`config.mk`:
```
export PLATFORM = asap7
export DESIGN_NAME = hpm_counter_bank
export DESIGN_NICKNAME = d
export VERILOG_FILES = /design/src/rtl/hpm_pkg.sv /design/src/rtl/hpm_event_mux.sv /design/src/rtl/hpm_counter_bank.sv
export SDC_FILE = /design/constraint.sdc
export NUM_CORES = 2
export LEC_CHECK = 0
export BUFFER_PORTS_ARGS = -buffer_cell BUFx2_ASAP7_75t_R
export CAP_MARGIN = 20
export CORE_ASPECT_RATIO = 1.75
export CORE_MARGIN = 1
export CORE_UTILIZATION = 60
export CORNER = BC
export CTS_CLUSTER_DIAMETER = 25
export DETAILED_ROUTE_END_ITERATION = 12
export PLACE_DENSITY = 0.8
export SYNTH_ARGS = -nofsm -noshare
export SYNTH_HDL_FRONTEND = slang
export SYNTH_SLANG_ARGS = --single-unit
```
`constraint.sdc`:
```
# times in ps, capacitances in fF
create_clock -name clk_i -period 4020 [get_ports clk_i]
set_input_delay 402 -clock clk_i [delete_from_list [all_inputs] [get_ports clk_i]]
set_output_delay 402 -clock clk_i [all_outputs]
set_load 1 [all_outputs]
```
`src/rtl/hpm_pkg.sv`:
```
`default_nettype none
// ============================================================================
//  Module      : hpm_pkg
//  Description : Shared CSR address map, event code enumeration and event
//                selector type for the HPM counter bank.
//  Revision    : 1.0 - initial release
// ============================================================================
package hpm_pkg;

    // CSR address map
    localparam logic [11:0] HPM_MCYCLE_ADDR   = 12'hB00;
    localparam logic [11:0] HPM_MINSTRET_ADDR = 12'hB02;
    localparam logic [11:0] HPM_CNT_BASE      = 12'hB00;  // mhpmcounterK at base+K
    localparam logic [11:0] HPM_EVT_BASE      = 12'h320;  // mhpmeventK at base+K
    localparam logic [11:0] HPM_INHIBIT_ADDR  = 12'h320;
    localparam logic [11:0] HPM_OVF_ADDR      = 12'h7C0;
    localparam logic [11:0] HPM_OVFEN_ADDR    = 12'h7C1;

    // Widest selector the bank supports; enough for up to 255 event codes
    localparam int HPM_EVSEL_MAX_W = 8;

    typedef logic [HPM_EVSEL_MAX_W-1:0] hpm_evsel_t;

    // Well-known event codes; code 0 never counts
    typedef enum logic [HPM_EVSEL_MAX_W-1:0] {
        HPM_EV_NONE        = 8'd0,
        HPM_EV_LOAD        = 8'd1,
        HPM_EV_STORE       = 8'd2,
        HPM_EV_BRANCH      = 8'd3,
        HPM_EV_BRANCH_MISS = 8'd4,
        HPM_EV_ICACHE_MISS = 8'd5,
        HPM_EV_DCACHE_MISS = 8'd6
    } hpm_event_e;

endpackage : hpm_pkg
`default_nettype wire

```
`src/rtl/hpm_event_mux.sv`:
```
`default_nettype none
// ============================================================================
//  Module      : hpm_event_mux
//  Description : Selects one event code across all lanes and returns how many
//                lanes flagged it this cycle (0..NUM_LANES). Combinational.
//  Revision    : 1.0 - initial release
// ============================================================================
module hpm_event_mux
    import hpm_pkg::*;
#(
    parameter int NUM_EVENTS = 32,
    parameter int NUM_LANES  = 2,
    parameter int INC_W      = $clog2(NUM_LANES + 1)
) (
    input  hpm_evsel_t                      i_sel,
    input  logic [NUM_LANES*NUM_EVENTS-1:0] i_events,
    output logic [INC_W-1:0]                o_inc
);

    // Per lane at most one code matches; code 0 matches nothing
    always_comb begin
        o_inc = '0;
        for (int l = 0; l < NUM_LANES; l++) begin
            for (int e = 1; e <= NUM_EVENTS; e++) begin
                if ((i_sel == hpm_evsel_t'(e)) && i_events[l*NUM_EVENTS + e - 1]) begin
                    o_inc = o_inc + INC_W'(1);
                end
            end
        end
    end

endmodule : hpm_event_mux
`default_nettype wire

```
`src/rtl/hpm_counter_bank.sv`:
```
`default_nettype none
// ============================================================================
//  Module      : hpm_counter_bank
//  Description : mcycle, minstret and NUM_COUNTERS programmable HPM counters
//                with event selectors, mcountinhibit and sticky overflow.
//                Optional macro HPM_OVF_IRQ_EN adds mhpmovfen (0x7C1) and a
//                registered overflow interrupt on irq_o.
//  Revision    : 1.0 - initial release
// ============================================================================
module hpm_counter_bank
    import hpm_pkg::*;
#(
    parameter int NUM_COUNTERS = 8,
    parameter int NUM_EVENTS   = 32,
    parameter int NUM_LANES    = 2,
    parameter int CNT_WIDTH    = 64
) (
    input  logic                            clk_i,
    input  logic                            rst_i,
    input  logic [11:0]                     addr_i,
    input  logic                            we_i,
    input  logic [63:0]                     data_i,
    output logic [63:0]                     data_o,
    input  logic [NUM_LANES*NUM_EVENTS-1:0] events_i,
    input  logic [NUM_LANES-1:0]            retire_i,
    output logic [NUM_COUNTERS-1:0]         ovf_o,
    output logic                            irq_o
);

    localparam int INC_W   = $clog2(NUM_LANES + 1);
    localparam int EVSEL_W = $clog2(NUM_EVENTS + 1);
    localparam int INH_W   = 3 + NUM_COUNTERS;

    logic [CNT_WIDTH-1:0] r_mcycle;
    logic [CNT_WIDTH-1:0] r_minstret;
    logic [CNT_WIDTH-1:0] r_cnt   [NUM_COUNTERS];
    logic [EVSEL_W-1:0]   r_evsel [NUM_COUNTERS];
    logic [INH_W-1:0]     r_inhibit;
    logic [NUM_COUNTERS-1:0] r_ovf;
    logic [63:0]          r_rdata;

    logic [INC_W-1:0]     w_inc   [NUM_COUNTERS];
    logic [CNT_WIDTH:0]   w_sum   [NUM_COUNTERS];
    logic [NUM_COUNTERS-1:0] w_wr_cnt;
    logic [NUM_COUNTERS-1:0] w_wr_evt;
    logic [NUM_COUNTERS-1:0] w_ovf_set;
    logic [NUM_COUNTERS-1:0] w_ovf_clr;
    logic [INC_W-1:0]     w_ret_cnt;
    logic [EVSEL_W-1:0]   w_sel_wr;
    logic [63:0]          w_rdata;

    // Out-of-range selector writes collapse to "no event"
    assign w_sel_wr  = (data_i > 64'(NUM_EVENTS)) ? '0 : data_i[EVSEL_W-1:0];
    assign w_ovf_clr = (we_i && (addr_i == HPM_OVF_ADDR)) ? data_i[NUM_COUNTERS-1:0] : '0;

    // Retired-instruction count across lanes
    always_comb begin
        w_ret_cnt = '0;
        for (int l = 0; l < NUM_LANES; l++) begin
            w_ret_cnt = w_ret_cnt + INC_W'(retire_i[l]);
        end
    end

    generate
        for (genvar k = 0; k < NUM_COUNTERS; k++) begin : g_cnt
            hpm_event_mux #(
                .NUM_EVENTS (NUM_EVENTS),
                .NUM_LANES  (NUM_LANES),
                .INC_W      (INC_W)
            ) u_mux (
                .i_sel    (hpm_evsel_t'(r_evsel[k])),
                .i_events (events_i),
                .o_inc    (w_inc[k])
            );

            assign w_wr_cnt[k]  = we_i && (addr_i == HPM_CNT_BASE + 12'(k + 3));
            assign w_wr_evt[k]  = we_i && (addr_i == HPM_EVT_BASE + 12'(k + 3));
            assign w_sum[k]     = {1'b0, r_cnt[k]} + (CNT_WIDTH + 1)'(w_inc[k]);
            // A counter write discards this cycle's increment, carry included
            assign w_ovf_set[k] = !w_wr_cnt[k] && !r_inhibit[k + 3] && w_sum[k][CNT_WIDTH];
        end
    endgenerate

    // Counter, selector, inhibit and overflow state; writes take priority
    always_ff @(posedge clk_i or posedge rst_i) begin
        if (rst_i) begin
            r_mcycle   <= '0;
            r_minstret <= '0;
            r_inhibit  <= '0;
            r_ovf      <= '0;
            for (int k = 0; k < NUM_COUNTERS; k++) begin
                r_cnt[k]   <= '0;
                r_evsel[k] <= '0;
            end
        end else begin
            if (we_i && (addr_i == HPM_MCYCLE_ADDR)) begin
                r_mcycle <= data_i[CNT_WIDTH-1:0];
            end else if (!r_inhibit[0]) begin
                r_mcycle <= r_mcycle + CNT_WIDTH'(1);
            end

            if (we_i && (addr_i == HPM_MINSTRET_ADDR)) begin
                r_minstret <= data_i[CNT_WIDTH-1:0];
            end else if (!r_inhibit[2]) begin
                r_minstret <= r_minstret + CNT_WIDTH'(w_ret_cnt);
            end

            for (int k = 0; k < NUM_COUNTERS; k++) begin
                if (w_wr_cnt[k]) begin
                    r_cnt[k] <= data_i[CNT_WIDTH-1:0];
                end else if (!r_inhibit[k + 3]) begin
                    r_cnt[k] <= w_sum[k][CNT_WIDTH-1:0];
                end
                if (w_wr_evt[k]) begin
                    r_evsel[k] <= w_sel_wr;
                end
            end

            // mcountinhibit bit 1 is read-only zero
            if (we_i && (addr_i == HPM_INHIBIT_ADDR)) begin
                r_inhibit <= data_i[INH_W-1:0] & ~INH_W'(2);
            end

            // Set after clear so a same-cycle overflow survives the clear
            r_ovf <= (r_ovf & ~w_ovf_clr) | w_ovf_set;
        end
    end

`ifdef HPM_OVF_IRQ_EN
    logic [63:0] r_ovfen;
    logic        r_irq;

    // Interrupt enable register and registered interrupt
    always_ff @(posedge clk_i or posedge rst_i) begin
        if (rst_i) begin
            r_ovfen <= '0;
            r_irq   <= 1'b0;
        end else begin
            if (we_i && (addr_i == HPM_OVFEN_ADDR)) begin
                r_ovfen <= data_i;
            end
            r_irq <= |(r_ovf & r_ovfen[NUM_COUNTERS-1:0]);
        end
    end

    assign irq_o = r_irq;
`else
    assign irq_o = 1'b0;
`endif

    // Read decode; unmapped addresses return 0
    always_comb begin
        w_rdata = '0;
        if (addr_i == HPM_MCYCLE_ADDR)   w_rdata = 64'(r_mcycle);
        if (addr_i == HPM_MINSTRET_ADDR) w_rdata = 64'(r_minstret);
        if (addr_i == HPM_INHIBIT_ADDR)  w_rdata = 64'(r_inhibit);
        if (addr_i == HPM_OVF_ADDR)      w_rdata = 64'(r_ovf);
`ifdef HPM_OVF_IRQ_EN
        if (addr_i == HPM_OVFEN_ADDR)    w_rdata = r_ovfen;
`endif
        for (int k = 0; k < NUM_COUNTERS; k++) begin
            if (addr_i == HPM_CNT_BASE + 12'(k + 3)) w_rdata = 64'(r_cnt[k]);
            if (addr_i == HPM_EVT_BASE + 12'(k + 3)) w_rdata = 64'(r_evsel[k]);
        end
    end

    // Registered read data returns the pre-write value on a same-cycle write
    always_ff @(posedge clk_i or posedge rst_i) begin
        if (rst_i) begin
            r_rdata <= '0;
        end else begin
            r_rdata <= w_rdata;
        end
    end

    assign data_o = r_rdata;
    assign ovf_o  = r_ovf;

endmodule : hpm_counter_bank
`default_nettype wire
```
==> impl_metrics.csv <==
group,metric,value,unit
floorplan,num_io_pins,218,
sta,rsz0062_at_grt,"no",
clock_tree,cts_made_buffers,36,
hold_path,whs_path_depth,2,
routing,drt-vias-per-instance,9.73,
hold_path,hold_end,"ovf_o[1]",
worst_setup_path,max_stage_delay,52,ps
placed_design,place.gp.congestion,0.724,
routing,num_vias,69700,
routing,remaining_drc_errors,0,
hold_path,worstHoldStart,"r_cnt[447]",
routing,wl_m2,6260,um
placed_design,place_ws,2659,ps
routing,ant_nets,0,
routing,routed-wl-m3,14100,um
sta,slew_viol_final,61,
global_route,grtUsageTotal,0.206,
worst_setup_path,rr_endpoint,"r_cnt[127]",
pwr,netSwitchingFraction,0.277,
clock_tree,cts_num_sinks,770,
worst_setup_path,r2r_setup_slack,2918,ps
clock_tree,clockRootBuffer,"BUFx16f",
sta,fin_skew,11.4,ps
synthesis,postSynthAreaPerCell,0.137,sq um
global_route,grt_pass1_vias,60100,
sta,worst_slew_pin_slew,400,ps
synthesis,yosys.cell_types.count,41,
synthesis,synth_async_sr_flop_share,1.00,
routing,initialDrtViolationCount,2150,
routing,topRoutingLayerUsed,"M7",
pwr,ir_drop,555,uV
global_route,grt_max_degree,116,
routing,drt_wl_total,27400,um
clock_tree,clk_pin_slew,17,ps
worst_setup_path,crit_required,4073,ps
clock_tree,cts_tree,"built",
worst_setup_path,cpLargestDelayFamily,"simple AND/OR/NAND/NOR gates",
outcome,failed_checks,"slew limit",
floorplan,die_x,30.1,um
worst_setup_path,critPathKind,"in -> reg",
floorplan,initial_core_util,0.604,
worst_setup_path,cp-end-kind,"register",
worst_setup_path,slowest_stage,"FAx1",
worst_setup_path,worstSetupStartpointType,"input port",
synthesis,synth_top_area_cell,"DFFASRHQNx1",
hold_path,hold_path.class,"reg -> reg",
routing,wl_m4,4110,um
sta,slew_headroom,-0.251,
clock_tree,cts.path.max_buffers,3,
worst_setup_path,cp_max_fo,8,
sta,min_period,1321,ps
floorplan,rows,181,
placed_design,hpwlAfterDp,20100,um
global_route,grt_first_pass_wirelength,38200,um
sta,setup_tns,0,ps
clock_tree,cts-resized-gates,0,
final_layout,drive_gt1_frac,0.308,
pwr,powerDensity,607,mW/mm^2
final_layout,nFillCells,7345,
clock_tree,post-cts-setup-buffers,0,
placed_design,port_buffers,216,
synthesis,synth-seq-area-share,0.353,
synthesis,synth_top_area_share,0.353,
pwr,clkPwrFrac,0.453,
worst_setup_path,rr_worst_depth,34,
worst_setup_path,cp.arrival,1374,ps
pwr,switchingPower,0.000149,W
sta,setup_viol,0,
outcome,status,"complete, but fails checks",
pwr,p_seq_frac,0.448,
sta,hold_viol,0,
sta,final.setup.worst_slack,2699,ps
global_route,grt_overflow_total,0,
sta,clock.fmax,757,MHz
floorplan,die_area,0.00154,sq mm
floorplan,coreArea,0.00137,sq mm
clock_tree,clk-insertion-delay-late,74,ps
pwr,leakagePower,578,nW
job,maxCapViolCount,0,
clock_tree,cts_max_level,2,
pwr,combPwrFrac,0.099,
synthesis,synthTopCellsByArea,"DFFASRHQNx1 (35%), AO21x1 (7.7%), XOR2x2 (7.0%)",
final_layout,area_delta_synth_final,6.78,%
clock_tree,ctsHoldBuffers,0,
worst_setup_path,reg2reg_from,"r_evsel[7]",
routing,drt-pass1-iter-count,6,
routing,routedWlPerCell,3.82,um
pwr,p_int,0.000387,W
final_layout,antennaDiodeCount,0,
synthesis,synth-seq-cells,770,
sta,post-route-period-util,0.329,
final_layout,final_nets,6850,
synthesis,synthFlopType,"DFFASRHQNx1",
final_layout,final-instance-count-excl-fill,7167,
sta,whs,51.3,ps
floorplan,die_h,51.1,um
placed_design,dp_cells,7101,
worst_setup_path,crit_top_cell,"OR4x1",
synthesis,syn_area,827,sq um
worst_setup_path,critical_path.startpoint,"events_i[3]",
worst_setup_path,path_buf_inv,2,
synthesis,synth_cells,6053,
synthesis,yosys_warnings,1,
## cell families after synthesis
| kind of cell | count (synthesis) | synth area share |
|---|---|---|
| adders and majority gates | 35 | 0.00705 |
| and+or+nand+nor | 2420 | 0.272 |
| AOI/OAI and AO/OA | 1609 | 0.221 |
| xor gates and xnor gates | 475 | 0.0921 |
| buffers and inverters | 742 | 0.0545 |
| DFF | 770 | 0.353 |
| other | 2 | 0.000106 |
## power groups by stage
| stage | Sequential [W] | Clock, W | Combinational (W) |
|---|---|---|---|
| final | 0.000240 | 0.000243 | 0.0000528 |
| after global routing | 0.000240 | 0.000248 | 0.0000541 |
| after CTS | 0.000241 | 0.000241 | 0.0000510 |
| after detailed placement | 0.000246 | 0 | 0.0000509 |
| after global placement | 0.000246 | 0 | 0.0000506 |
| after floorplan | 0.000267 | 0 | 0.0000398 |
## cell usage after synthesis, types with 74 or more instances
cell type and instances:
DFFASRHQNx1 770, INVx1 309, XNOR2x2 116, AND2x2 618, OR4x1 242, AO32x1 74
BUFx2 432, OR5x1 124, OR3x1 406, OA21x2 130, AND3x1 397, OA222x2 105
OAI21x1 165, AO21x1 731, NAND2x1 143, AND4x1 118, OA22x2 119, XOR2x2 359
OR2x2 134, NOR2x1 158
## layout make-up
type / count / area, sq um / area share
multi-input cells: 4539 / 491 / 0.556
repair buffers: 261 / 20.3 / 0.0230
clock inverters: 12 / 1.46 / 0.00165
clock buffers: 52 / 18.3 / 0.0207
well taps: 453 / 13.2 / 0.0150
inverters: 309 / 13.5 / 0.0153
tie cells: 771 / 33.7 / 0.0382
flip-flops and latches: 770 / 292 / 0.331
## tightest hold or removal path: stages (launching register included)
cell and delay (ps):
DFFASRHQNx1 45, OR4x1 18, NAND2x1 7
## per-stage QoR
step / cell area (sq um) / utilization / total power, W
after floorplan: 861 / - / 0.000306
after global placement: 863 / 0.630 / 0.000297
after detailed placement: 863 / 0.630 / 0.000297
after CTS: 883 / 0.644 / 0.000532
after global routing: 883 / 0.645 / 0.000542
final: 883 / 0.645 / 0.000536
## per-layer routing
layer | up-vias | global-route usage
M6 | 61 | 0.000282
M7 | - | 0.0121
M3 | 7768 | 0.456
M1 | 22500 | -
M4 | 1553 | 0.0503
M2 | 37700 | 0.374
M5 | 91 | 0.120
## registers in the layout, summed over array words and instances (netlist names)
signal and count:
data_o 64, ovf_o 8, r_cnt 512, r_evsel 48
r_inhibit 10, r_mcycle 64, r_minstret 64
## layout by cell type (no fill, tap or decap), drive strengths merged, types with 119 or more instances in the layout
cell type / netlist / final
OR2: 134 / 134
DFFASRHQN: 770 / 770
OR4: 242 / 242
OR5: 124 / 124
BUF: 433 / 313
NOR2: 158 / 158
NAND2: 143 / 143
AND2: 618 / 618
OAI21: 165 / 165
TIEHI: 1 / 770
XOR2: 359 / 359
AND3: 397 / 397
OR3: 406 / 406
OA21: 130 / 130
AO21: 731 / 731
INV: 309 / 319
OA22: 119 / 119
## worst max path at each step
stage                       to  slack (ps)  depth (start not counted)
finish              r_cnt[127]        2699                         35
global route        r_cnt[127]        2702                         35
CTS                 r_cnt[127]        2733                         35
detailed placement  r_cnt[127]        2659                         35
global placement    r_cnt[127]        2661                         35
floorplan            data_o[0]        2130                          1
(Power assumes the default switching activity.)
